==> src/rtl/decrypt_seq_ctrl_pkg.sv <==
// rtl/decrypt_seq_ctrl_pkg.sv - shared encodings and helpers for the ROLLO decryption sequencer
package decrypt_seq_ctrl_pkg;

   // State encoding doubles as the externally visible status code.
   typedef enum logic [2:0] {
      ST_IDLE = 3'd0,
      ST_MUL  = 3'd1,
      ST_GEN  = 3'd2,
      ST_RSR  = 3'd3,
      ST_HASH = 3'd4,
      ST_DONE = 3'd5,
      ST_ERR  = 3'd6
   } state_t;

   localparam logic [2:0] ERR_NONE = 3'd0;
   localparam logic [2:0] ERR_MUL  = 3'd1;
   localparam logic [2:0] ERR_GEN  = 3'd2;
   localparam logic [2:0] ERR_RSR  = 3'd3;
   localparam logic [2:0] ERR_HASH = 3'd4;

   function automatic int iter_w(input int iter);
      return (iter > 1) ? $clog2(iter) : 1;
   endfunction

endpackage

==> src/rtl/decrypt_seq_ctrl_if.sv <==
// rtl/decrypt_seq_ctrl_if.sv - engine handshake and shared S1S2 memory port bundle
interface decrypt_seq_ctrl_if #(
   parameter int AW = 9,
   parameter int DW = 16
) ();
   logic          mul_start, gen_start, rsr_start, hash_start;
   logic          mul_done, gen_done, rsr_done, hash_done;
   logic [AW-1:0] gen_addr, rsr_addra, rsr_addrb, hash_addr;
   logic          gen_we, rsr_wea, rsr_web, hash_we;
   logic [DW-1:0] gen_di, rsr_dia, rsr_dib;
   logic [AW-1:0] mem_addra, mem_addrb;
   logic          mem_wea, mem_web;
   logic [DW-1:0] mem_dia, mem_dib;

   modport master (
      output mul_start, gen_start, rsr_start, hash_start,
      input  mul_done, gen_done, rsr_done, hash_done,
      input  gen_addr, rsr_addra, rsr_addrb, hash_addr,
      input  gen_we, rsr_wea, rsr_web, hash_we,
      input  gen_di, rsr_dia, rsr_dib,
      output mem_addra, mem_addrb, mem_wea, mem_web, mem_dia, mem_dib
   );

   modport slave (
      input  mul_start, gen_start, rsr_start, hash_start,
      output mul_done, gen_done, rsr_done, hash_done,
      output gen_addr, rsr_addra, rsr_addrb, hash_addr,
      output gen_we, rsr_wea, rsr_web, hash_we,
      output gen_di, rsr_dia, rsr_dib,
      input  mem_addra, mem_addrb, mem_wea, mem_web, mem_dia, mem_dib
   );
endinterface

==> src/rtl/decrypt_seq_ctrl_mem_port_mux.sv <==
// rtl/decrypt_seq_ctrl_mem_port_mux.sv - phase-selected, MEM_PIPE-deep registered mux onto the shared S1S2 ports
module mem_port_mux
   import decrypt_seq_ctrl_pkg::*;
#(
   parameter int AW       = 9,
   parameter int DW       = 16,
   parameter int MEM_PIPE = 2
) (
   input  logic          clk,
   input  logic          rst_b,
   input  state_t        sel,
   input  logic [AW-1:0] gen_addr,
   input  logic          gen_we,
   input  logic [DW-1:0] gen_di,
   input  logic [AW-1:0] rsr_addra,
   input  logic          rsr_wea,
   input  logic [DW-1:0] rsr_dia,
   input  logic [AW-1:0] rsr_addrb,
   input  logic          rsr_web,
   input  logic [DW-1:0] rsr_dib,
   input  logic [AW-1:0] hash_addr,
   output logic [AW-1:0] mem_addra,
   output logic          mem_wea,
   output logic [DW-1:0] mem_dia,
   output logic [AW-1:0] mem_addrb,
   output logic          mem_web,
   output logic [DW-1:0] mem_dib
);
   localparam int PORT_W = AW + 1 + DW;
   localparam int PW     = 2 * PORT_W;

   logic [PW-1:0] sel_w;
   logic [PW-1:0] pipe [MEM_PIPE];

   // addr, we and data travel together so a late request still lands intact.
   always_comb begin
      sel_w = '0;
      case (sel)
         ST_GEN:  sel_w = {gen_addr, gen_we, gen_di, {PORT_W{1'b0}}};
         ST_RSR:  sel_w = {rsr_addra, rsr_wea, rsr_dia, rsr_addrb, rsr_web, rsr_dib};
         ST_HASH: sel_w = {hash_addr, 1'b0, {DW{1'b0}}, {PORT_W{1'b0}}};
         default: sel_w = '0;
      endcase
   end

   always_ff @(posedge clk or negedge rst_b) begin
      if (!rst_b) begin
         for (int i = 0; i < MEM_PIPE; i++) pipe[i] <= '0;
      end else begin
         pipe[0] <= sel_w;
         for (int i = 1; i < MEM_PIPE; i++) pipe[i] <= pipe[i-1];
      end
   end

   assign {mem_addra, mem_wea, mem_dia, mem_addrb, mem_web, mem_dib} = pipe[MEM_PIPE-1];

endmodule

==> src/rtl/decrypt_seq_ctrl.sv <==
// rtl/decrypt_seq_ctrl.sv - ROLLO decryption phase sequencer with watchdog, abort and shared-port mux
module decrypt_seq_ctrl
   import decrypt_seq_ctrl_pkg::*;
#(
   parameter int ITER     = 6,
   parameter int AW       = 9,
   parameter int M        = 8,
   parameter int DW       = 2*M,
   parameter int TMO_W    = 20,
   parameter int MEM_PIPE = 2
) (
   input  logic                    clk,
   input  logic                    rst_b,
   input  logic                    start,
   input  logic                    abort,
   input  logic                    hash_en,
   output logic                    busy,
   output logic                    finish,
   output logic                    err,
   output logic [2:0]              err_code,
   output logic [2:0]              status,
   output logic [iter_w(ITER)-1:0] iterate,
   output logic                    mat_sel,
   output logic                    is_last,
   decrypt_seq_ctrl_if.master      eng
);
   localparam int IW = iter_w(ITER);
   // One below all-ones: ERR is registered on the edge where the count would reach 2^TMO_W-1.
   localparam logic [TMO_W-1:0] WD_LAST = {{(TMO_W-1){1'b1}}, 1'b0};

   state_t           state, next_state;
   logic [IW-1:0]    iter_q, iter_n;
   logic [TMO_W-1:0] wd;
   logic             hash_q, accept, tmo, last_round, in_phase;
   logic             mul_start_q, gen_start_q, rsr_start_q, hash_start_q;

   assign in_phase   = (state == ST_MUL) || (state == ST_GEN) ||
                       (state == ST_RSR) || (state == ST_HASH);
   assign accept     = start && !abort && ((state == ST_IDLE) || (state == ST_ERR));
   assign tmo        = in_phase && (wd == WD_LAST);
   assign last_round = (iter_q == IW'(ITER-2));

   // Done pulses are checked before tmo so a coincident done wins.
   always_comb begin
      next_state = state;
      iter_n     = iter_q;
      if (abort) begin
         next_state = ST_IDLE;
         iter_n     = '0;
      end else begin
         case (state)
            ST_IDLE, ST_ERR: begin
               if (start) begin
                  next_state = ST_MUL;
                  iter_n     = '0;
               end
            end
            ST_MUL: begin
               if (eng.mul_done) begin
                  next_state = ST_GEN;
                  iter_n     = '0;
               end else if (tmo) begin
                  next_state = ST_ERR;
               end
            end
            ST_GEN: begin
               if (eng.gen_done)  next_state = ST_RSR;
               else if (tmo)      next_state = ST_ERR;
            end
            ST_RSR: begin
               if (eng.rsr_done) begin
                  if (last_round) begin
                     next_state = hash_q ? ST_HASH : ST_DONE;
                  end else begin
                     next_state = ST_GEN;
                     iter_n     = iter_q + 1'b1;
                  end
               end else if (tmo) begin
                  next_state = ST_ERR;
               end
            end
            ST_HASH: begin
               if (eng.hash_done) next_state = ST_DONE;
               else if (tmo)      next_state = ST_ERR;
            end
            ST_DONE: next_state = ST_IDLE;
            default: next_state = ST_IDLE;
         endcase
      end
   end

   always_ff @(posedge clk or negedge rst_b) begin
      if (!rst_b) begin
         state        <= ST_IDLE;
         iter_q       <= '0;
         wd           <= '0;
         hash_q       <= 1'b0;
         err          <= 1'b0;
         err_code     <= ERR_NONE;
         mul_start_q  <= 1'b0;
         gen_start_q  <= 1'b0;
         rsr_start_q  <= 1'b0;
         hash_start_q <= 1'b0;
      end else begin
         state  <= next_state;
         iter_q <= iter_n;
         if ((next_state != state) || !in_phase) wd <= '0;
         else                                    wd <= wd + 1'b1;
         if (accept) hash_q <= hash_en;
         err <= (next_state == ST_ERR);
         if ((next_state == ST_ERR) && (state != ST_ERR)) err_code <= state;
         else if (accept || abort)                         err_code <= ERR_NONE;
         mul_start_q  <= (next_state == ST_MUL)  && (state != ST_MUL);
         gen_start_q  <= (next_state == ST_GEN)  && (state != ST_GEN);
         rsr_start_q  <= (next_state == ST_RSR)  && (state != ST_RSR);
         hash_start_q <= (next_state == ST_HASH) && (state != ST_HASH);
      end
   end

   assign eng.mul_start  = mul_start_q;
   assign eng.gen_start  = gen_start_q;
   assign eng.rsr_start  = rsr_start_q;
   assign eng.hash_start = hash_start_q;

   assign busy    = in_phase;
   assign finish  = (state == ST_DONE);
   assign status  = state;
   assign iterate = iter_q;
   assign mat_sel = |iter_q;
   assign is_last = last_round;

   mem_port_mux #(
      .AW       (AW),
      .DW       (DW),
      .MEM_PIPE (MEM_PIPE)
   ) u_mem_port_mux (
      .clk       (clk),
      .rst_b     (rst_b),
      .sel       (state),
      .gen_addr  (eng.gen_addr),
      .gen_we    (eng.gen_we),
      .gen_di    (eng.gen_di),
      .rsr_addra (eng.rsr_addra),
      .rsr_wea   (eng.rsr_wea),
      .rsr_dia   (eng.rsr_dia),
      .rsr_addrb (eng.rsr_addrb),
      .rsr_web   (eng.rsr_web),
      .rsr_dib   (eng.rsr_dib),
      .hash_addr (eng.hash_addr),
      .mem_addra (eng.mem_addra),
      .mem_wea   (eng.mem_wea),
      .mem_dia   (eng.mem_dia),
      .mem_addrb (eng.mem_addrb),
      .mem_web   (eng.mem_web),
      .mem_dib   (eng.mem_dib)
   );

endmodule

==> src/flat_wrapper.sv <==
// flat-port wrapper written by rule: the top's interface ports become plain ports
module decrypt_seq_ctrl_flat import decrypt_seq_ctrl_pkg::*;
#(
   parameter int ITER     = 6,
   parameter int AW       = 9,
   parameter int M        = 8,
   parameter int DW       = 2*M,
   parameter int TMO_W    = 20,
   parameter int MEM_PIPE = 2
)
  (clk, rst_b, start, abort, hash_en, busy, finish, err, err_code, status, iterate, mat_sel, is_last, eng_mul_start, eng_gen_start, eng_rsr_start, eng_hash_start, eng_mul_done, eng_gen_done, eng_rsr_done, eng_hash_done, eng_gen_addr, eng_rsr_addra, eng_rsr_addrb, eng_hash_addr, eng_gen_we, eng_rsr_wea, eng_rsr_web, eng_hash_we, eng_gen_di, eng_rsr_dia, eng_rsr_dib, eng_mem_addra, eng_mem_addrb, eng_mem_wea, eng_mem_web, eng_mem_dia, eng_mem_dib);
  decrypt_seq_ctrl_if #(.AW(AW), .DW(DW)) eng_i ();
  input  logic clk;
  input  logic rst_b;
  input  logic start;
  input  logic abort;
  input  logic hash_en;
  output logic busy;
  output logic finish;
  output logic err;
  output logic [2:0] err_code;
  output logic [2:0] status;
  output logic [iter_w(ITER)-1:0] iterate;
  output logic mat_sel;
  output logic is_last;
  output wire logic [$bits(eng_i.mul_start)-1:0] eng_mul_start;
  output wire logic [$bits(eng_i.gen_start)-1:0] eng_gen_start;
  output wire logic [$bits(eng_i.rsr_start)-1:0] eng_rsr_start;
  output wire logic [$bits(eng_i.hash_start)-1:0] eng_hash_start;
  input wire logic [$bits(eng_i.mul_done)-1:0] eng_mul_done;
  input wire logic [$bits(eng_i.gen_done)-1:0] eng_gen_done;
  input wire logic [$bits(eng_i.rsr_done)-1:0] eng_rsr_done;
  input wire logic [$bits(eng_i.hash_done)-1:0] eng_hash_done;
  input wire logic [$bits(eng_i.gen_addr)-1:0] eng_gen_addr;
  input wire logic [$bits(eng_i.rsr_addra)-1:0] eng_rsr_addra;
  input wire logic [$bits(eng_i.rsr_addrb)-1:0] eng_rsr_addrb;
  input wire logic [$bits(eng_i.hash_addr)-1:0] eng_hash_addr;
  input wire logic [$bits(eng_i.gen_we)-1:0] eng_gen_we;
  input wire logic [$bits(eng_i.rsr_wea)-1:0] eng_rsr_wea;
  input wire logic [$bits(eng_i.rsr_web)-1:0] eng_rsr_web;
  input wire logic [$bits(eng_i.hash_we)-1:0] eng_hash_we;
  input wire logic [$bits(eng_i.gen_di)-1:0] eng_gen_di;
  input wire logic [$bits(eng_i.rsr_dia)-1:0] eng_rsr_dia;
  input wire logic [$bits(eng_i.rsr_dib)-1:0] eng_rsr_dib;
  output wire logic [$bits(eng_i.mem_addra)-1:0] eng_mem_addra;
  output wire logic [$bits(eng_i.mem_addrb)-1:0] eng_mem_addrb;
  output wire logic [$bits(eng_i.mem_wea)-1:0] eng_mem_wea;
  output wire logic [$bits(eng_i.mem_web)-1:0] eng_mem_web;
  output wire logic [$bits(eng_i.mem_dia)-1:0] eng_mem_dia;
  output wire logic [$bits(eng_i.mem_dib)-1:0] eng_mem_dib;
  assign eng_mul_start = eng_i.mul_start;
  assign eng_gen_start = eng_i.gen_start;
  assign eng_rsr_start = eng_i.rsr_start;
  assign eng_hash_start = eng_i.hash_start;
  assign eng_i.mul_done = eng_mul_done;
  assign eng_i.gen_done = eng_gen_done;
  assign eng_i.rsr_done = eng_rsr_done;
  assign eng_i.hash_done = eng_hash_done;
  assign eng_i.gen_addr = eng_gen_addr;
  assign eng_i.rsr_addra = eng_rsr_addra;
  assign eng_i.rsr_addrb = eng_rsr_addrb;
  assign eng_i.hash_addr = eng_hash_addr;
  assign eng_i.gen_we = eng_gen_we;
  assign eng_i.rsr_wea = eng_rsr_wea;
  assign eng_i.rsr_web = eng_rsr_web;
  assign eng_i.hash_we = eng_hash_we;
  assign eng_i.gen_di = eng_gen_di;
  assign eng_i.rsr_dia = eng_rsr_dia;
  assign eng_i.rsr_dib = eng_rsr_dib;
  assign eng_mem_addra = eng_i.mem_addra;
  assign eng_mem_addrb = eng_i.mem_addrb;
  assign eng_mem_wea = eng_i.mem_wea;
  assign eng_mem_web = eng_i.mem_web;
  assign eng_mem_dia = eng_i.mem_dia;
  assign eng_mem_dib = eng_i.mem_dib;
  decrypt_seq_ctrl #(.ITER(ITER), .AW(AW), .M(M), .DW(DW), .TMO_W(TMO_W), .MEM_PIPE(MEM_PIPE)) u_core (.clk(clk), .rst_b(rst_b), .start(start), .abort(abort), .hash_en(hash_en), .busy(busy), .finish(finish), .err(err), .err_code(err_code), .status(status), .iterate(iterate), .mat_sel(mat_sel), .is_last(is_last), .eng(eng_i));
endmodule
==> config.mk <==
export PLATFORM = ihp-sg13g2
export DESIGN_NAME = decrypt_seq_ctrl_flat
export DESIGN_NICKNAME = d
export VERILOG_FILES = /design/src/rtl/decrypt_seq_ctrl_pkg.sv /design/src/rtl/decrypt_seq_ctrl_if.sv /design/src/rtl/decrypt_seq_ctrl_mem_port_mux.sv /design/src/rtl/decrypt_seq_ctrl.sv /design/src/flat_wrapper.sv
export SDC_FILE = /design/constraint.sdc
export NUM_CORES = 1
export LEC_CHECK = 0
export BUFFER_PORTS_ARGS = -buffer_cell sg13g2_buf_2
export CAP_MARGIN = 10
export CORE_MARGIN = 18
export CORE_UTILIZATION = 47
export CTS_BUF_LIST = sg13g2_buf_8 sg13g2_buf_16
export DETAILED_ROUTE_END_ITERATION = 8
export PLACE_DENSITY = 0.78
export SKIP_CTS_REPAIR_TIMING = 1
export SYNTH_ARGS = -nofsm -noshare
export SYNTH_HDL_FRONTEND = slang
export SYNTH_HIERARCHICAL = 1
export SYNTH_SLANG_ARGS = --single-unit
==> constraint.sdc <==
create_clock -name clk -period 1.49 [get_ports clk]
set_input_delay 0.2235 -clock clk [delete_from_list [all_inputs] [get_ports clk]]
set_output_delay 0.2235 -clock clk [all_outputs]
set_load 0.005 [all_outputs]
==> ihp-sg13g2_excerpts/config.mk <==
# Some lines of ihp-sg13g2/config.mk
# The design's config.mk overrides what is set with ?=.
export DONT_USE_CELLS += \
sg13g2_lgcp_1 \
sg13g2_sighold \
sg13g2_slgcp_1 \
sg13g2_dfrbp_2
export IO_PLACER_V ?= Metal2
export IO_PLACER_H ?= Metal3
export CORE_MARGIN ?= 17.5
export PLACE_DENSITY ?= 0.65
export MIN_ROUTING_LAYER    ?= Metal2
export MAX_ROUTING_LAYER    ?= Metal5
==> ihp-sg13g2_excerpts/tech.lef <==
# Some lines of ihp-sg13g2/lef/sg13g2_tech.lef
LAYER Metal1
  TYPE ROUTING ;
  DIRECTION HORIZONTAL ;
  PITCH 0.42 ;
  WIDTH 0.16 ;
END Metal1
LAYER Metal2
  TYPE ROUTING ;
  DIRECTION VERTICAL ;
  PITCH 0.48 ;
  WIDTH 0.20 ;
END Metal2
LAYER Metal3
  TYPE ROUTING ;
  DIRECTION HORIZONTAL ;
  PITCH 0.42 ;
  WIDTH 0.20 ;
END Metal3
LAYER Metal4
  TYPE ROUTING ;
  DIRECTION VERTICAL ;
  PITCH 0.48 ;
  WIDTH 0.20 ;
END Metal4
LAYER Metal5
  TYPE ROUTING ;
  DIRECTION HORIZONTAL ;
  PITCH 0.42 ;
  WIDTH 0.20 ;
END Metal5
# Some lines of ihp-sg13g2/lef/sg13g2_stdcell.lef
SITE CoreSite
  CLASS CORE ;
  SIZE 0.48 BY 3.78 ;
END CoreSite
==> ihp-sg13g2_excerpts/setRC.tcl <==
# Some lines of ihp-sg13g2/setRC.tcl
# Resistance in kohm and capacitance in pF, per um of wire. Final timing uses extracted values instead.
set_layer_rc -layer Metal2 -resistance 2.53519E-03 -capacitance 1.69121E-04
set_layer_rc -layer Metal3 -resistance 1.54329E-03 -capacitance 1.82832E-04
set_layer_rc -layer Metal4 -resistance 6.31424E-04 -capacitance 1.66454E-04
set_layer_rc -layer Metal5 -resistance 6.84051E-04 -capacitance 8.57431E-05
set_wire_rc -signal -resistance 2.07259E-03 -capacitance 1.73072E-04
set_wire_rc -clock -resistance 2.48603E-03 -capacitance 1.44812E-04
==> ihp-sg13g2_excerpts/cells.lib <==
/* An excerpt, not the whole library; the values are those that the flow read. It holds, for a
   selection of cell families, the type with the most instances after synthesis (run 1). Some cells
   of the worst setup path after layout (run 1) are included. Delay tables are given for some arcs
   of that path, cut to the rows and columns near its slews and loads. Where several tables fit an
   arc's edges, the slowest sets its delay; tables that set no delay on this path are left out.
   Further tables are examples, with their first few index points only. Everything else is left out.
   */
/* ihp-sg13g2/lib/sg13g2_stdcell_typ_1p20V_25C.lib */
library (sg13g2_stdcell_typ_1p20V_25C) {
  delay_model : table_lookup;
  capacitive_load_unit (1,pf);
  leakage_power_unit : "1pW";
  time_unit : "1ns";
  voltage_unit : "1V";
  nom_temperature : 25;
  nom_voltage : 1.2;
  operating_conditions (sg13g2_stdcell_typ_1p20V_25C) {
    process : 1;
    temperature : 25;
    voltage : 1.2;
  }
  lu_table_template (TIMING_DELAY_7x7ds1) {
    variable_1 : input_net_transition;
    variable_2 : total_output_net_capacitance;
  }
  power_lut_template (passive_POWER_7x1ds1) {
    variable_1 : input_transition_time;
  }
  cell (sg13g2_a21o_1) {
    area : 12.7008;
    pin (X) {
      direction : "output";
      function : "((A1*A2)+B1)";
      timing () {
        related_pin : "B1";
        timing_sense : positive_unate;
        timing_type : combinational;
        when : "(A1 * !A2)";
        cell_fall (TIMING_DELAY_7x7ds1) {
          index_1 ("0.0186, 0.0966");
          index_2 ("0.001, 0.0234");
          values ( \
            "0.0901402, 0.154753", \
            "0.12255, 0.187535" \
          );
        }
      }
    }
    pin (A1) {
      direction : "input";
      capacitance : 0.00271758;
      rise_capacitance : 0.00270998;
      fall_capacitance : 0.00272519;
    }
    pin (A2) {
      direction : "input";
      capacitance : 0.00280734;
      rise_capacitance : 0.00285139;
      fall_capacitance : 0.00276328;
    }
    pin (B1) {
      direction : "input";
      capacitance : 0.00263163;
      rise_capacitance : 0.00269596;
      fall_capacitance : 0.00256731;
    }
  }
  cell (sg13g2_a221oi_1) {
    area : 14.5152;
    pin (Y) {
      direction : "output";
      function : "!((A1*A2)+(B1*B2)+C1)";
      timing () {
        related_pin : "A1";
        timing_sense : negative_unate;
        timing_type : combinational;
        when : "(A2 * B1 * !B2 * !C1)";
        cell_rise (TIMING_DELAY_7x7ds1) {
          index_1 ("0.0186, 0.0966");
          index_2 ("0.001, 0.0234");
          values ( \
            "0.10679, 0.30735", \
            "0.135137, 0.3378" \
          );
        }
      }
    }
    pin (A1) {
      direction : "input";
      capacitance : 0.00296655;
      rise_capacitance : 0.00294125;
      fall_capacitance : 0.00299185;
    }
    pin (A2) {
      direction : "input";
      capacitance : 0.00300247;
      rise_capacitance : 0.00305076;
      fall_capacitance : 0.00295419;
    }
    pin (B1) {
      direction : "input";
      capacitance : 0.00292453;
      rise_capacitance : 0.00291621;
      fall_capacitance : 0.00293285;
    }
    pin (B2) {
      direction : "input";
      capacitance : 0.00302059;
      rise_capacitance : 0.00308525;
      fall_capacitance : 0.00295594;
    }
    pin (C1) {
      direction : "input";
      capacitance : 0.0028559;
      rise_capacitance : 0.00293337;
      fall_capacitance : 0.00277843;
    }
  }
  cell (sg13g2_buf_1) {
    area : 7.2576;
    cell_leakage_power : 110.317;
    pin (X) {
      direction : "output";
      function : "A";
    }
    pin (A) {
      direction : "input";
      capacitance : 0.00226339;
      rise_capacitance : 0.00229273;
      fall_capacitance : 0.00223405;
    }
  }
  cell (sg13g2_buf_2) {
    area : 9.072;
    pin (X) {
      direction : "output";
      function : "A";
      timing () {
        related_pin : "A";
        timing_sense : positive_unate;
        timing_type : combinational;
        cell_rise (TIMING_DELAY_7x7ds1) {
          index_1 ("0.0966, 0.174");
          index_2 ("0.001, 0.0468");
          values ( \
            "0.0935084, 0.164723", \
            "0.117733, 0.190429" \
          );
        }
      }
    }
    pin (A) {
      direction : "input";
      capacitance : 0.00261926;
      rise_capacitance : 0.002663;
      fall_capacitance : 0.00257552;
    }
  }
  cell (sg13g2_dfrbpq_1) {
    area : 48.9888;
    cell_leakage_power : 510.516;
    pin (Q) {
      direction : "output";
      function : "IQ";
      timing () {
        related_pin : "CLK";
        timing_sense : non_unate;
        timing_type : rising_edge;
        cell_rise (TIMING_DELAY_7x7ds1) {
          index_1 ("0.0186, 0.0966");
          index_2 ("0.001, 0.0234");
          values ( \
            "0.156312, 0.221556", \
            "0.193883, 0.259702" \
          );
        }
      }
    }
    pin (CLK) {
      direction : "input";
      capacitance : 0.00276968;
      rise_capacitance : 0.00296935;
      fall_capacitance : 0.00253673;
      internal_power () {
        rise_power (passive_POWER_7x1ds1) {
          index_1 ("0.0186, 0.0966");
          values ( \
            "0.0110468, 0.0106605" \
          );
        }
      }
    }
    pin (D) {
      direction : "input";
      capacitance : 0.00141962;
      rise_capacitance : 0.00140953;
      fall_capacitance : 0.00142972;
    }
    pin (RESET_B) {
      direction : "input";
      capacitance : 0.00508666;
      rise_capacitance : 0.00509659;
      fall_capacitance : 0.00507838;
    }
    ff (IQ,IQN) {
      clear : "RESET_B'";
      clocked_on : "CLK";
      next_state : "D";
    }
  }
  cell (sg13g2_nand2_1) {
    area : 7.2576;
    cell_leakage_power : 81.2456;
    pin (Y) {
      direction : "output";
      function : "!(A*B)";
    }
    pin (A) {
      direction : "input";
      capacitance : 0.00288593;
      rise_capacitance : 0.00292764;
      fall_capacitance : 0.00284422;
    }
    pin (B) {
      direction : "input";
      capacitance : 0.00297812;
      rise_capacitance : 0.00309603;
      fall_capacitance : 0.0028602;
    }
  }
  cell (sg13g2_nand3b_1) {
    area : 12.7008;
    pin (Y) {
      direction : "output";
      function : "!(!A_N*B*C)";
      timing () {
        related_pin : "A_N";
        timing_sense : positive_unate;
        timing_type : combinational;
        cell_fall (TIMING_DELAY_7x7ds1) {
          index_1 ("0.0966, 0.174");
          index_2 ("0.001, 0.0234");
          values ( \
            "0.107709, 0.245637", \
            "0.127132, 0.265134" \
          );
        }
      }
    }
    pin (A_N) {
      direction : "input";
      capacitance : 0.00222256;
      rise_capacitance : 0.00225252;
      fall_capacitance : 0.00219259;
    }
    pin (B) {
      direction : "input";
      capacitance : 0.00297309;
      rise_capacitance : 0.00307879;
      fall_capacitance : 0.00286738;
    }
    pin (C) {
      direction : "input";
      capacitance : 0.00298984;
      rise_capacitance : 0.00311115;
      fall_capacitance : 0.00286853;
    }
  }
  cell (sg13g2_nor2_1) {
    area : 7.2576;
    cell_leakage_power : 82.9235;
    pin (Y) {
      direction : "output";
      function : "!(A+B)";
    }
    pin (A) {
      direction : "input";
      capacitance : 0.00304068;
      rise_capacitance : 0.00301218;
      fall_capacitance : 0.00306918;
    }
    pin (B) {
      direction : "input";
      capacitance : 0.00291906;
      rise_capacitance : 0.00299277;
      fall_capacitance : 0.00284534;
    }
  }
  cell (sg13g2_nor4_2) {
    area : 21.7728;
    pin (Y) {
      direction : "output";
      function : "!(A+B+C+D)";
      timing () {
        related_pin : "B";
        timing_sense : negative_unate;
        timing_type : combinational;
        cell_rise (TIMING_DELAY_7x7ds1) {
          index_1 ("0.0186, 0.0966");
          index_2 ("0.001, 0.0468");
          values ( \
            "0.106402, 0.381209", \
            "0.131772, 0.407908" \
          );
        }
      }
    }
    pin (A) {
      direction : "input";
      capacitance : 0.00575888;
      rise_capacitance : 0.00569235;
      fall_capacitance : 0.0058254;
    }
    pin (B) {
      direction : "input";
      capacitance : 0.00571716;
      rise_capacitance : 0.00569981;
      fall_capacitance : 0.0057345;
    }
    pin (C) {
      direction : "input";
      capacitance : 0.00567206;
      rise_capacitance : 0.00570015;
      fall_capacitance : 0.00564397;
    }
    pin (D) {
      direction : "input";
      capacitance : 0.00553397;
      rise_capacitance : 0.00571868;
      fall_capacitance : 0.00534926;
    }
  }
  cell (sg13g2_o21ai_1) {
    area : 9.072;
    pin (Y) {
      direction : "output";
      function : "!((A1+A2)*B1)";
      timing () {
        related_pin : "A1";
        timing_sense : negative_unate;
        timing_type : combinational;
        cell_fall (TIMING_DELAY_7x7ds1) {
          index_1 ("0.0186, 0.0966, 0.174");
          index_2 ("0.001, 0.0234, 0.039");
          values ( \
            "0.0463427, 0.141384, 0.206096", \
            "0.0732122, 0.176555, 0.241735", \
            "0.089886, 0.206298, 0.274053" \
          );
        }
      }
    }
    pin (A1) {
      direction : "input";
      capacitance : 0.00337155;
      rise_capacitance : 0.00346418;
      fall_capacitance : 0.00327892;
    }
    pin (A2) {
      direction : "input";
      capacitance : 0.0033406;
      rise_capacitance : 0.00352754;
      fall_capacitance : 0.00315366;
    }
    pin (B1) {
      direction : "input";
      capacitance : 0.00320963;
      rise_capacitance : 0.00329962;
      fall_capacitance : 0.00311964;
    }
  }
}
; ---- Word level (Yosys, flattened, before mapping)
; Cells that the tools add are included.
[totals]
reg_bits = 139
input_bits = 97
out_inout_bits = 70
[classes]
addsub = 2
eq_ne = 23
n_mux = 20
reduce_logical = 22
[op_table]
columns = op, count
row1 = 52-bit one-hot mux with 3 select lines, 1
row2 = 3-bit two-way mux, 15
row3 = "20-bit by 1-bit adder with 20-bit output, second input constant", 1
row4 = "20-bit == test, second input constant", 1
row5 = 20-bit two-way mux, 1
row6 = "3-bit == test, second input constant", 6
row7 = "3-bit != test, second input constant", 6
row8 = 3-bit one-hot mux with 5 select lines, 1
row9 = "3-bit by 2-bit == test with 1-bit output, second input constant", 4
row10 = 3-bit one-hot mux with 3 select lines, 1
row11 = 1-bit logical AND, 8
row12 = "3-bit by 1-bit == test with 1-bit output, second input constant", 2
row13 = 1-bit logical OR, 6
row14 = "3-bit by 2-bit != test with 1-bit output, second input constant", 2
row15 = 5-bit AND reduction, 1
row16 = 4-bit nonzero test, 1
row17 = "3-bit by 1-bit adder with 3-bit output, second input constant", 1
row18 = 3-bit zero test, 1
row19 = "3-bit by 1-bit != test with 1-bit output, second input constant", 1
row20 = 3-bit != test, 1
row21 = 3-bit OR reduction, 1
row22 = 1-bit zero test, 2
row23 = 2-bit nonzero test, 1
row24 = 2-bit OR reduction, 1
row25 = 1-bit two-way mux, 1

; ---- Longest topological paths before layout
; Gate-level depths: netlist (run 1).
[depth]
word_depth = 12
depth_mapped = 10
ltp_nobuf = 7

; ---- Modules after synthesis
; The synthesis (run 1) kept the hierarchy.
[by_module_without_submodules]
columns = module, n_inst, cells_each, area_each_um2, seq_area_each_um2
row1 = mem_port_mux, 1, 284, 6622.6, 5094.8
row2 = decrypt_seq_ctrl, 1, 212, 3421.7, 1714.6

; ---- Worst setup path before layout (run 1)
; OpenSTA, ideal clock, no wires.
[synth_path]
kind = register -> register
from = register u_core.wd[1]
to = register u_core.wd[14]
setup_ns = 0.120
arrival_time_ns = 1.269
slack_ns = 0.102
stages_incl_launch_ff = 9
synth_period_minus_slack_ns = 1.388
cell_sequence = dfrbpq_1 -> nor2b_1 -> nand4_1 -> nor4_2 -> a21oi_1 -> and2_1 -> a22oi_1 -> buf_8 -> nor2_1
[synth_via]
elab_chain_len = 9
elab_cells_between_ends = 13
cone_classes = 1 x add/sub / 2 x eq/ne / 8 x mux / 2 x reduce/logical
[synth_rtl]
columns = element, line_no
row1 = start: declaration, decrypt_seq_ctrl.sv:33  ; logic [TMO_W-1:0] wd;
row2 = start signal: assignment, decrypt_seq_ctrl.sv:108  ; else wd <= wd + 1'b1;
row3 = 20-bit == test, decrypt_seq_ctrl.sv:40  ; assign tmo = in_phase && (wd == WD_LAST);
row4 = 1-bit logical AND, decrypt_seq_ctrl.sv:40
row5 = 3-bit two-way mux, n/a
row6 = "3-bit two-way mux, on equally long branches", n/a
row7 = 3-bit one-hot mux with 5 select lines, decrypt_seq_ctrl.sv:51  ; case (state)
row8 = 3-bit two-way mux, decrypt_seq_ctrl.sv:47  ; if (abort) begin
row9 = 3-bit != test, decrypt_seq_ctrl.sv:107  ; if ((next_state != state) || !in_phase) wd <= '0;
row10 = 1-bit logical OR, decrypt_seq_ctrl.sv:107
row11 = 20-bit two-way mux *, decrypt_seq_ctrl.sv:107
; Every way passes the cells marked *; elsewhere a longest branch is shown, timed or not.
; A chain may end at the register's enable or synchronous reset.

; ---- Worst setup path in the final report (run 1)
[layout_path]
from = register u_core.wd[5]
to = register u_core.err_code[0]
[layout_via]
elab_chain_len = 9
elab_cells_between_ends = 13
cone_classes = 2 x eq/ne / 8 x mux / 3 x reduce/logical
[layout_rtl]
columns = element, line_no
row1 = 20-bit == test *, decrypt_seq_ctrl.sv:40
row2 = 1-bit logical AND *, decrypt_seq_ctrl.sv:40
row3 = 3-bit two-way mux *, n/a
row4 = "3-bit two-way mux, on equally long branches", n/a
row5 = 3-bit one-hot mux with 5 select lines *, decrypt_seq_ctrl.sv:51
row6 = 3-bit two-way mux *, decrypt_seq_ctrl.sv:47
row7 = 3-bit == test *, decrypt_seq_ctrl.sv:111  ; if ((next_state == ST_ERR) && (state != ST_ERR)) err_code <= state;
row8 = 1-bit logical AND *, decrypt_seq_ctrl.sv:111
row9 = 3-bit two-way mux / 2-bit nonzero test (equally long branches), n/a
row10 = end signal: assignment, decrypt_seq_ctrl.sv:111
row11 = end: declaration, decrypt_seq_ctrl.sv:20  ; output logic [2:0] err_code,
; Marked as above.

; ---- The excerpt's cells in the synthesized netlist (run 1)
[synth_cells_by_type]
columns = lib_cell, count, area_um2
row1 = dfrbpq_1, 139, 6809.4
row2 = nand2_1, 62, 450.0
row3 = buf_1, 58, 420.9
row4 = nor2_1, 38, 275.8
row5 = o21ai_1, 14, 127.0
row6 = a21o_1, 10, 127.0
row7 = buf_2, 5, 45.4
row8 = nand3b_1, 4, 50.8
row9 = nor4_2, 1, 21.8
row10 = a221oi_1, 1, 14.5
row11 = types not in the excerpt (19), 164, 1701.7
row12 = all cells, 496, 10044.3

; ---- Cell delays on the worst setup path of the routed design (run 1)
; Loads are pin plus wire capacitance. Wire resistance can move a delay away from a plain table lookup.
[layout_launch]
kind = register -> register
launch_clock_arrival_ns = 0.3599
[layout_arcs]
columns = lib_cell, pins, edges, wire_delay_in_ns, input_slew_ns, fanout, load_pF, arc_delay_ns
row1 = dfrbpq_1, CLK to Q, rise to rise, 0.0000, 0.0226, 2, 0.0082, 0.1792
row2 = nand4_1, D to Y, rise to fall, 0.0001, 0.0433, 2, 0.0097, 0.1602
row3 = nand3b_1, A_N to Y, fall to fall, 0.0001, 0.1390, 1, 0.0074, 0.1574
row4 = nor4_2, B to Y, fall to rise, 0.0001, 0.0954, 1, 0.0056, 0.1592
row5 = buf_2, A to X, rise to rise, 0.0001, 0.1199, 5, 0.0310, 0.1473
row6 = o21ai_1, A1 to Y, rise to fall, 0.0008, 0.0743, 2, 0.0066, 0.0908
row7 = a221oi_1, A1 to Y, fall to rise, 0.0000, 0.0617, 1, 0.0041, 0.1505
row8 = buf_2, A to X, rise to rise, 0.0000, 0.1200, 7, 0.0293, 0.1450
row9 = a21oi_2, A1 to Y, rise to fall, 0.0003, 0.0710, 1, 0.0038, 0.0612
row10 = a21o_1, B1 to X, fall to fall, 0.0000, 0.0402, 1, 0.0022, 0.1027
[layout_capture]
arrival_time_ns = 1.7148
required_ns = 1.7379
slack_ns = 0.0231

==> metrics.csv, run 1 <==
stage,metric,value,unit
run_status,status,finished with violations,
run_status,failing checks,fanout limit,
logic_synthesis,synthesized cell area,0.0100,sq mm
timing,Peak Freq,0.682,GHz
floorplanning,n_taps,0,
layout,nets,842,
logic_synthesis,most common cell in the netlist,dfrbpq_1,
placed_design,dpl cell area,0.0116,sq mm
logic_synthesis,synthesized net count,593,
floorplanning,Chip Width,182,um
route,Highest Signal Layer,Metal4,
route,WL Metal3,7660,um
worst_setup_path,Crit. End Element,flip-flop,
power,pwr/cell area,793,mW/mm^2
worst_setup_path,CP arrival,1.71,ns
floorplanning,Die H,182,um
clock_network,Clock Pin Slew Worst Setup and Hold Paths,0.02,ns
worst_setup_path,cell family with most CP delay,simple AND/OR/NAND/NOR gates,
worst_setup_path,critical path cell sequence,"nand4_1, nand3b_1, nor4_2, buf_2, o21ai_1, a221oi_1, buf_2, a21oi_2, a21o_1",
global_routing,first-pass GRT wire length,29800,um
timing,Fin. Hold Viols,0,
logic_synthesis,"Seq/Total Area, Yosys",67.8,%
global_routing,GR Overflow Total,0,
layout,Final Util,64.5,%
logic_synthesis,share of the synthesized area in the top cell type,67.8,%
timing,worst hold slack,0.0101,ns
timing,relative slew slack,89.7,%
layout,fin area,0.0135,sq mm
worst_setup_path,CP startpoint kind,flip-flop,
clock_network,CTS buffer count,49,
logic_synthesis,top cells by area in the synthesized netlist,"dfrbpq_1 68%, nand2_1 4.5%, buf_1 4.2%, a21oi_1 3.3%, and2_1 3.2%",
global_routing,vias in the first global route,4160,
timing,final setup vio count,0,
min_path,Hold Crit Class,in -> reg,
logic_synthesis,cell count after synthesis,496,
layout,Area growth syn-to-layout,34.5,%
logic_synthesis,"top cells by count, synth","139 x dfrbpq_1, 62 x nand2_1, 58 x buf_1",
floorplanning,floorplan row count,38,
route,# DRC,0,
floorplanning,Initial Util,47.9,%
layout,fin cells,754,
worst_setup_path,CP max FO,7,
route,Final ANT Viol Nets,0,
logic_synthesis,Cell variety after synth,29,
route,drt total wl,20300,um
timing,max-slew violations,0,
logic_synthesis,"FF+latch count, synth",139,
route,Metal2 wire length,12200,um
worst_setup_path,worst path required time,1.74,ns
logic_synthesis,"Primary FF master, synth",dfrbpq_1,
clock_network,H-tree depth,5,
layout,# fillers,951,
route,Avg WL per Cell,26.9,um
global_routing,largest net degree at the start of global routing,17,
placed_design,placed instance count,671,
run,Max Cap Viol,0,
clock_network,CTS max path bufs,3,
power,Pleak,586,nW
worst_setup_path,Buf/Inv on CP,2,
worst_setup_path,CP max stage delay,0.18,ns
placed_design,Buffers on Ports,165,
clock_network,clock root cell,buf_8,
layout,n_diodes,0,
logic_synthesis,post-synthesis area per instance,20.3,sq um
route,routed vias/inst,5.50,
timing,max-fanout violation count,1,
timing,final worst path period need,1.47,ns
layout,share of cells above drive strength 1,31.8,%
floorplanning,Ports,167,
worst_setup_path,Crit Path Category,reg -> reg,
timing,Final period util,98.5,%
placed_design,dpl hpwl,14900,um
route,Detailed Route Iter0 Violations,282,
clock_network,clock latency on the worst-skew pair,0.37,ns
power,VDD IR max,0.0432,V
timing,RSZ-0062 raised after global routing,true,
worst_setup_path,"Slowest-stage cell, CP",dfrbpq_1,
global_routing,Tot GR Track Use,7.92,%
placed_design,Final Wtd Congestion,0.526,
route,via count,4150,
power,total power,10.7,mW
timing,skew final,0.00849,ns
global_routing,initial antenna violation count,0,
clock_network,CTS Sinks,139,
logic_synthesis,Ys Warns,5,
floorplanning,core box area,0.0210,sq mm
logic_synthesis,post-synth top area cell,dfrbpq_1,
floorplanning,die area,0.0332,sq mm
route,Metal4 Wirelength,406,um
worst_setup_path,"most used cell, CP",buf_2,
route,TritonRoute pass-1 iters,4,
clock_network,clock tree from TritonCTS,built,
timing,worst-margin pin slew,0.259,ns
[power by group]
| group | switching, mW | internal, mW |
|---|---|---|
| clock network | 1.35 | 3.20 |
| logic | 0.385 | 0.346 |
| registers | 0.0422 | 5.39 |
[kinds of logic (layout without fill, tap and decap cells)]
logic type,count (synthesis),count (layout),share of synthesized area (%)
AND/OR/NAND/NOR,192,192,16.1
flip-flops,139,139,67.8
buffers and inverters,76,334,6.36
AO/OA/AOI/OAI,68,68,6.66
XOR/XNOR,20,20,2.89
multiplexers,1,1,0.181
[area by class of cell]
cell class                      instances  area [sq um]  area share (%)
Clock buffer                           49          1500            11.1
Sequential cell                       139          6810            50.4
Multi-Input combinational cell        281          2610            19.3
Inverter                                6          34.5           0.255
Clock inverter                         11          59.9           0.443
Timing Repair Buffer                  268          2490            18.4
[state kept, by name (all words and copies together) (netlist names)]
signal and count:
u_core/eng.rsr_start 1, u_core/u_mem_port_mux/mem_dib 16, u_core/u_mem_port_mux/mem_dia 16, u_core/wd 20
u_core/err 1, u_core/u_mem_port_mux/mem_web 1, u_core/u_mem_port_mux/mem_addrb 9, u_core/iterate 3
u_core/eng.mul_start 1, u_core/err_code 3, u_core/status 3, u_core/eng.hash_start 1
u_core/u_mem_port_mux/pipe 52, u_core/u_mem_port_mux/mem_wea 1, u_core/hash_q 1, u_core/eng.gen_start 1
u_core/u_mem_port_mux/mem_addra 9
[stage by stage]
step	TNS, ns	setup slack [ns]
floorplan	0	0.102
global placement	0	0.0531
detailed placement	-0.00745	-0.00745
CTS	-0.00871	-0.00871
global route	-0.716	-0.0514
finish	0	0.0231
[cells in the final DEF, fill, tap and decap left out, types with 3 or more instances in the layout]
cell type,Yosys,routed
a21o_1,10,10
a21oi_1,37,36
a22oi_1,6,6
and2_1,35,35
buf_1,58,72
buf_16,0,16
buf_2,5,175
buf_8,4,38
dfrbpq_1,139,137
dlygate4sd3_1,0,14
inv_1,5,16
nand2_1,62,60
nand2b_1,16,16
nand3_1,9,9
nand3b_1,4,4
nand4_1,7,7
nor2_1,38,38
nor2b_1,10,9
o21ai_1,14,14
or2_1,4,4
or3_1,3,3
xnor2_1,8,8
xor2_1,12,12
[final timing paths]
path | startpoint | end | slack, ns | cells after the start
setup / recovery | u_core/wd[5] | u_core/err_code[0] | 0.02 | 9
hold / removal | eng_rsr_dib[15] | u_core/u_mem_port_mux/pipe[67] | 0.01 | 2
setup reg to reg | u_core/wd[5] | u_core/err_code[0] | 0.02 | 9
hold reg to reg | u_core/u_mem_port_mux/pipe[64] | u_core/u_mem_port_mux/mem_dib[12] | 0.19 | 0
max in group asynchronous | rst_b | u_core/u_mem_port_mux/mem_dib[14] | 0.88 | 4
min in group asynchronous | rst_b | u_core/u_mem_port_mux/mem_dib[5] | 0.22 | 2
[metal layers]
metal	up-vias	track usage, %
Metal1	2186	-
Metal3	85	10.8
Metal5	-	0
Metal2	1879	22.3
Metal4	0	0
Power figures use the tool's default switching activity.
==> run 2: changes to the inputs <==
--- a/config.mk
+++ b/config.mk
@@ -7,7 +7,6 @@
 export LEC_CHECK = 0
 export BUFFER_PORTS_ARGS = -buffer_cell sg13g2_buf_2
 export CAP_MARGIN = 10
-export CORE_MARGIN = 18
 export CORE_UTILIZATION = 47
 export CTS_BUF_LIST = sg13g2_buf_8 sg13g2_buf_16
 export DETAILED_ROUTE_END_ITERATION = 8
==> metrics.csv, run 2 (synthesized netlist as in run 1, its figures left out) <==
stage,metric,value,unit,change
worst_setup_path,worst reg2reg startpoint,u_core/wd[5],,
placed_design,Final Wtd Congestion,0.545,,+3.7%
clock_network,CTS max path bufs,3,,unchanged
worst_setup_path,CP max FO,6,,-1
clock_network,Clock Pin Slew Worst Setup and Hold Paths,0.03,ns,about the same
timing,post-route setup TNS,0,ns,unchanged
global_routing,first-pass GRT wire length,30900,um,+3.5%
worst_setup_path,CP startpoint kind,flip-flop,,
clock_network,H-tree depth,5,,unchanged
power,pwr/cell area,800,mW/mm^2,+0.85%
timing,worst-margin pin slew,0.261,ns,+0.00198 ns
power,Pleak,593,nW,+1.2%
route,Avg WL per Cell,28.1,um,+4.5%
worst_setup_path,critical path cell sequence,"nand4_1, nand3b_1, nor4_2, buf_2, o21ai_1, a221oi_1, buf_2, a21oi_2, a21o_1",,
floorplanning,Die H,181,um,-0.55%
layout,top flop regs,"u_core/u_mem_port_mux/pipe x52, u_core/wd x20",,
global_routing,GR Overflow Total,0,,unchanged
clock_network,clock root cell,buf_8,,
power,Comb power frac,6.7,%,about the same
clock_network,CTS Sinks,139,,unchanged
route,TritonRoute pass-1 iters,4,,unchanged
route,Metal2 wire length,12600,um,+3.0%
floorplanning,die area,0.0328,sq mm,-1.1%
floorplanning,n_taps,0,,unchanged
worst_setup_path,worst path required time,1.73,ns,about the same
layout,n_diodes,0,,unchanged
layout,fin cells,740,,-1.9%
min_path,Hold Path Origin,eng_rsr_dib[13],,
layout,Final Util,63.8,%,-0.64 points
layout,Area growth syn-to-layout,33.2,%,
clock_network,CTS buffer count,49,,unchanged
worst_setup_path,Crit Path Category,reg -> reg,,
layout,"Most flops, register",u_core/u_mem_port_mux/pipe,,
clock_network,clock tree from TritonCTS,built,,
route,Final ANT Viol Nets,0,,unchanged
min_path,Hold Crit Class,in -> reg,,
global_routing,Metal3 global-route usage,10.7,%,-0.11 points
floorplanning,Ports,167,,unchanged
power,switching share of power,16.6,%,+0.052 points
route,drt total wl,20800,um,+2.6%
power,switching power,1.78,mW,+0.16%
run,Max Cap Viol,0,,unchanged
run_status,failing checks,fanout limit,,
floorplanning,Chip Width,181,um,-0.55%
global_routing,Metal2 GRT Util,23.8,%,+1.5 points
route,WL Metal3,7420,um,-3.2%
placed_design,Buffers on Ports,165,,unchanged
global_routing,Metal4 Use GR,0.260,%,+0.26 points
floorplanning,core box area,0.0210,sq mm,unchanged
placed_design,placed instance count,660,,-1.6%
clock_network,clock latency on the worst-skew pair,0.37,ns,about the same
placed_design,dpl hpwl,14700,um,-1.1%
worst_setup_path,CP Launch Point,u_core/wd[5],,
timing,relative slew slack,89.6,%,about the same
global_routing,Tot GR Track Use,8.27,%,+0.35 points
run_status,status,finished with violations,,
route,via count,4241,,+2.2%
global_routing,busiest grt layer,Metal2,,
worst_setup_path,Buf/Inv on CP,2,,unchanged
worst_setup_path,Crit. End Element,flip-flop,,
layout,"commonest non-fill, non-tap cells in the layout","173 x buf_2, 136 x dfrbpq_1, 63 x buf_1, 62 x nand2_1, 38 x nor2_1",,
route,Metal4 Wirelength,807,um,+99%
worst_setup_path,CP max stage delay,0.18,ns,about the same
timing,final worst path period need,1.46,ns,-0.00504 ns
power,Sequential Power Share,50.9,%,+0.2 points
layout,share of cells above drive strength 1,32.0,%,+0.20 points
timing,Fin. Hold Viols,0,,unchanged
worst_setup_path,CP arrival,1.71,ns,about the same
power,total power,10.7,mW,-0.16%
layout,"commonest non-fill, non-tap cell in the layout",buf_2,,
worst_setup_path,cell family with most CP delay,simple AND/OR/NAND/NOR gates,,
worst_setup_path,"most used cell, CP",buf_2,,
route,routed vias/inst,5.73,,+4.1%
worst_setup_path,"Slowest-stage cell, CP",dfrbpq_1,,
layout,Largest register FFs,52,,unchanged
route,Detailed Route Iter0 Violations,339,,+20%
timing,Final period util,98.1,%,-0.34 points
floorplanning,Initial Util,47.9,%,unchanged
power,Clk network pwr share,42.5,%,about the same
timing,Peak Freq,0.684,GHz,+0.34%
layout,nets,828,,-1.7%
timing,max-fanout violation count,1,,unchanged
timing,RSZ-0062 raised after global routing,true,,
route,# DRC,0,,unchanged
timing,worst hold slack,0.0161,ns,+0.00602 ns
timing,final setup vio count,0,,unchanged
global_routing,largest net degree at the start of global routing,17,,unchanged
power,VDD IR max,0.0123,V,-72%
global_routing,initial antenna violation count,0,,unchanged
timing,skew final,0.00978,ns,+0.00129 ns
timing,max-slew violations,0,,unchanged
floorplanning,floorplan row count,38,,unchanged
global_routing,vias in the first global route,4112,,-1.2%
power,Internal Power,8.92,mW,-0.22%
run 2: final cells by class:
| class | instances | area, sq um |
|---|---|---|
| fill | 950 | 7580 |
| sequential | 139 | 6810 |
| multi-input combinational | 281 | 2610 |
| timing repair buffer | 254 | 2350 |
| clock buffer | 49 | 1500 |
| clock inverter | 11 | 59.9 |
| inverter | 6 | 34.5 |
run 2: per-stage QoR:
step,setup slack (ns),instance area [sq um]
floorplan,0.102,10000
CTS,-0.0414,13100
global route,-0.0606,13400
global placement,0.0436,11500
finish,0.0281,13400
detailed placement,-0.0394,11500
run 2: final timing paths:
| kind | endpoint | slack [ns] | depth (start not counted) |
|---|---|---|---|
| max | u_core/err_code[0] | 0.03 | 9 |
| min | u_core/u_mem_port_mux/pipe[65] | 0.02 | 2 |
| max reg2reg | u_core/err_code[0] | 0.03 | 9 |
| min reg2reg | u_core/u_mem_port_mux/mem_dia[6] | 0.18 | 0 |
| max in group asynchronous | u_core/u_mem_port_mux/mem_addra[4] | 0.92 | 3 |
| min in group asynchronous | u_core/u_mem_port_mux/pipe[88] | 0.20 | 2 |
run 2: power groups by stage:
stage               registers (mW)  logic [mW]  clock network, mW
floorplan                     5.47       0.348                  0
global placement              5.47       0.644                  0
detailed placement            5.48       0.666                  0
CTS                           5.44       0.678               4.58
global route                  5.45       0.782               4.77
finish                        5.44       0.713               4.54
run 2: layer usage:
layer	vias to the layer above	share of wire, %
Metal2	1936	60
Metal3	140	36
Metal4	0	3.9
Metal5	-	0
Metal1	2165	-
==> run 3: changes to the inputs <==
==> constraint.sdc (replaced) <==
create_clock -name clk -period 1.49 [get_ports clk]
set_input_delay 0.298 -clock clk [delete_from_list [all_inputs] [get_ports clk]]
set_output_delay 0.298 -clock clk [all_outputs]
set_load 0.005 [all_outputs]
==> metrics.csv, run 3 (synthesized netlist as in run 1, its figures left out) <==
stage,metric,value,unit,change
worst_setup_path,CP max stage delay,0.20,ns,+0.02 ns
worst_setup_path,worst r2r dst,u_core/wd[15],,
worst_setup_path,Levels on crit path,11,,+2
route,routed vias/inst,5.65,,-1.3%
global_routing,GR Overflow Total,0,,unchanged
layout,"commonest non-fill, non-tap cells in the layout","176 x buf_2, 132 x dfrbpq_1, 68 x buf_1, 61 x nand2_1",,
clock_network,clock root cell,buf_8,,
global_routing,vias in the first global route,4184,,+1.8%
power,total power,10.7,mW,-0.29%
timing,Final period util,99.9,%,+1.8 points
placed_design,Buffers on Ports,165,,unchanged
run_status,status,finished with violations,,
layout,"Most flops, register",u_core/u_mem_port_mux/pipe,,
power,Sequential Power Share,51.0,%,about the same
floorplanning,core box area,0.0210,sq mm,unchanged
timing,relative slew slack,89.8,%,+0.25 points
global_routing,Tot GR Track Use,8.07,%,-0.20 points
clock_network,CTS max path bufs,3,,unchanged
floorplanning,Chip Width,181,um,unchanged
power,Comb power frac,6.6,%,about the same
floorplanning,n_taps,0,,unchanged
route,Detailed Route Iter0 Violations,241,,-29%
route,TritonRoute pass-1 iters,4,,unchanged
timing,Peak Freq,0.672,GHz,-1.8%
route,via count,4162,,-1.9%
power,Pleak,592,nW,-0.12%
route,WL Metal3,7300,um,-1.5%
worst_setup_path,worst path required time,1.73,ns,about the same
worst_setup_path,Buf/Inv on CP,4,,+2
layout,fin area,0.0133,sq mm,-0.66%
floorplanning,die area,0.0328,sq mm,unchanged
worst_setup_path,CP max FO,5,,-1
global_routing,initial antenna violation count,0,,unchanged
worst_setup_path,worst reg2reg startpoint,u_core/wd[11],,
timing,worst-margin pin slew,0.255,ns,-0.00619 ns
placed_design,dpl hpwl,14800,um,+0.44%
clock_network,CTS buffer count,49,,unchanged
route,drt total wl,19900,um,-4.1%
worst_setup_path,CP startpoint kind,flip-flop,,
placed_design,Final Wtd Congestion,0.546,,+0.17%
power,pwr/cell area,803,mW/mm^2,+0.38%
layout,nets,824,,-0.48%
timing,max-fanout violation count,1,,unchanged
clock_network,CTS Sinks,139,,unchanged
route,Avg WL per Cell,27.1,um,-3.6%
timing,Fin. Hold Viols,0,,unchanged
layout,n_diodes,0,,unchanged
floorplanning,Die H,181,um,unchanged
power,Clk network pwr share,42.4,%,about the same
worst_setup_path,"Slowest-stage cell, CP",dfrbpq_2,,
clock_network,clock tree from TritonCTS,built,,
route,Metal2 wire length,12100,um,-3.7%
worst_setup_path,flop2flop setup slack,0.001,ns,-0.03 ns
global_routing,first-pass GRT wire length,30300,um,-2.0%
timing,max-slew violations,0,,unchanged
clock_network,Clock Pin Slew Worst Setup and Hold Paths,0.03,ns,about the same
worst_setup_path,Crit Path Category,reg -> reg,,
layout,top flop regs,"u_core/u_mem_port_mux/pipe x52, u_core/wd x20",,
worst_setup_path,reg2reg path depth,11,,+2
layout,share of cells above drive strength 1,35.5,%,+3.4 points
layout,Area growth syn-to-layout,32.3,%,
timing,final worst path period need,1.49,ns,+0.0267 ns
timing,final setup vio count,0,,unchanged
run_status,failing checks,fanout limit,,
route,# DRC,0,,unchanged
worst_setup_path,cell family with most CP delay,simple AND/OR/NAND/NOR gates,,
run,Max Cap Viol,0,,unchanged
global_routing,largest net degree at the start of global routing,17,,unchanged
power,switching power,1.76,mW,-1.1%
layout,"commonest non-fill, non-tap cell in the layout",buf_2,,
power,VDD IR max,0.00899,V,-27%
floorplanning,Initial Util,47.9,%,unchanged
route,Metal4 Wirelength,522,um,-35%
worst_setup_path,Critical Path End,u_core/wd[15],,
worst_setup_path,CP Launch Point,u_core/wd[11],,
worst_setup_path,CP arrival,1.73,ns,+0.02 ns
power,switching share of power,16.5,%,-0.13 points
worst_setup_path,"most used cell, CP",buf_2,,
power,Internal Power,8.91,mW,-0.13%
layout,# fillers,973,,+2.4%
timing,skew final,0.00653,ns,-0.00325 ns
timing,RSZ-0062 raised after global routing,true,,
floorplanning,floorplan row count,38,,unchanged
worst_setup_path,critical path cell sequence,"nand4_1, or2_1, nor4_2, buf_2, buf_1, a21oi_2, and2_1, a22oi_1, buf_2, buf_2, nor2_1",,
floorplanning,Ports,167,,unchanged
placed_design,dpl cell area,0.0115,sq mm,about the same
clock_network,clock latency on the worst-skew pair,0.37,ns,about the same
worst_setup_path,Crit. End Element,flip-flop,,
clock_network,H-tree depth,5,,unchanged
layout,Largest register FFs,52,,unchanged
route,Final ANT Viol Nets,0,,unchanged
min_path,Hold Crit Class,in -> reg,,
==> run 3: cell types whose count changed in the layout (fill, tap and decap cells not counted), sizes merged <==
cell,previous run,this run
buf,290,299
dlygate4sd3,13,0
==> run 3: cell type report <==
| type | count | area [sq um] | area share [%] |
|---|---|---|---|
| sequential | 139 | 6820 | 51.3 |
| clock buffer | 49 | 1500 | 11.3 |
| multi-input combinational | 281 | 2670 | 20.1 |
| clock inverter | 11 | 59.9 | 0.451 |
| timing repair buffer | 250 | 2200 | 16.5 |
| inverter | 6 | 36.3 | 0.273 |
==> run 3: stage by stage <==
| step | setup TNS, ns | utilization (%) | hold slack (ns) | cells | setup WS (ns) |
|---|---|---|---|---|---|
| after floorplan | 0 | - | 0.184 | 496 | 0.102 |
| after global routing | -1.50 | 63.4 | 0.0422 | 736 | -0.0835 |
| after detailed placement | -1.33 | 54.9 | 0.184 | 663 | -0.0874 |
| final | 0 | 63.4 | 0.0800 | 736 | 0.00137 |
| after global placement | -0.0466 | 54.9 | 0.184 | 663 | -0.00994 |
| after CTS | -1.51 | 62.4 | 0.0557 | 723 | -0.0950 |
==> run 3: how the worst min path moves through the flow <==
stage | start | endpoint | slack [ns] | cells after the start
final | eng_rsr_addrb[0] | u_core/u_mem_port_mux/pipe[69] | 0.08 | 2
after global routing | eng_rsr_addrb[0] | u_core/u_mem_port_mux/pipe[69] | 0.04 | 2
after CTS | eng_rsr_addrb[0] | u_core/u_mem_port_mux/pipe[69] | 0.06 | 2
after detailed placement | u_core/u_mem_port_mux/pipe[69] | u_core/u_mem_port_mux/mem_addrb[0] | 0.18 | 0
after global placement | u_core/u_mem_port_mux/pipe[81] | u_core/u_mem_port_mux/mem_dia[3] | 0.18 | 0
after floorplan | u_core/u_mem_port_mux/pipe[95] | u_core/u_mem_port_mux/mem_addra[0] | 0.18 | 0
==> run 3: power by group through the flow <==
stage	logic, mW	registers, mW	clock network, mW
after floorplan	0.348	5.47	0
after global placement	0.633	5.47	0
after detailed placement	0.656	5.48	0
after CTS	0.663	5.44	4.56
after global routing	0.770	5.45	4.75
final	0.700	5.44	4.53
==> run 3: layer usage <==
metal / track usage (%) / vias up / share of wire (%)
Metal1: - / 2165 / -
Metal2: 23.1 / 1898 / 61
Metal3: 10.5 / 99 / 37
Metal4: 0.191 / 0 / 2.6
Metal5: 0 / - / 0
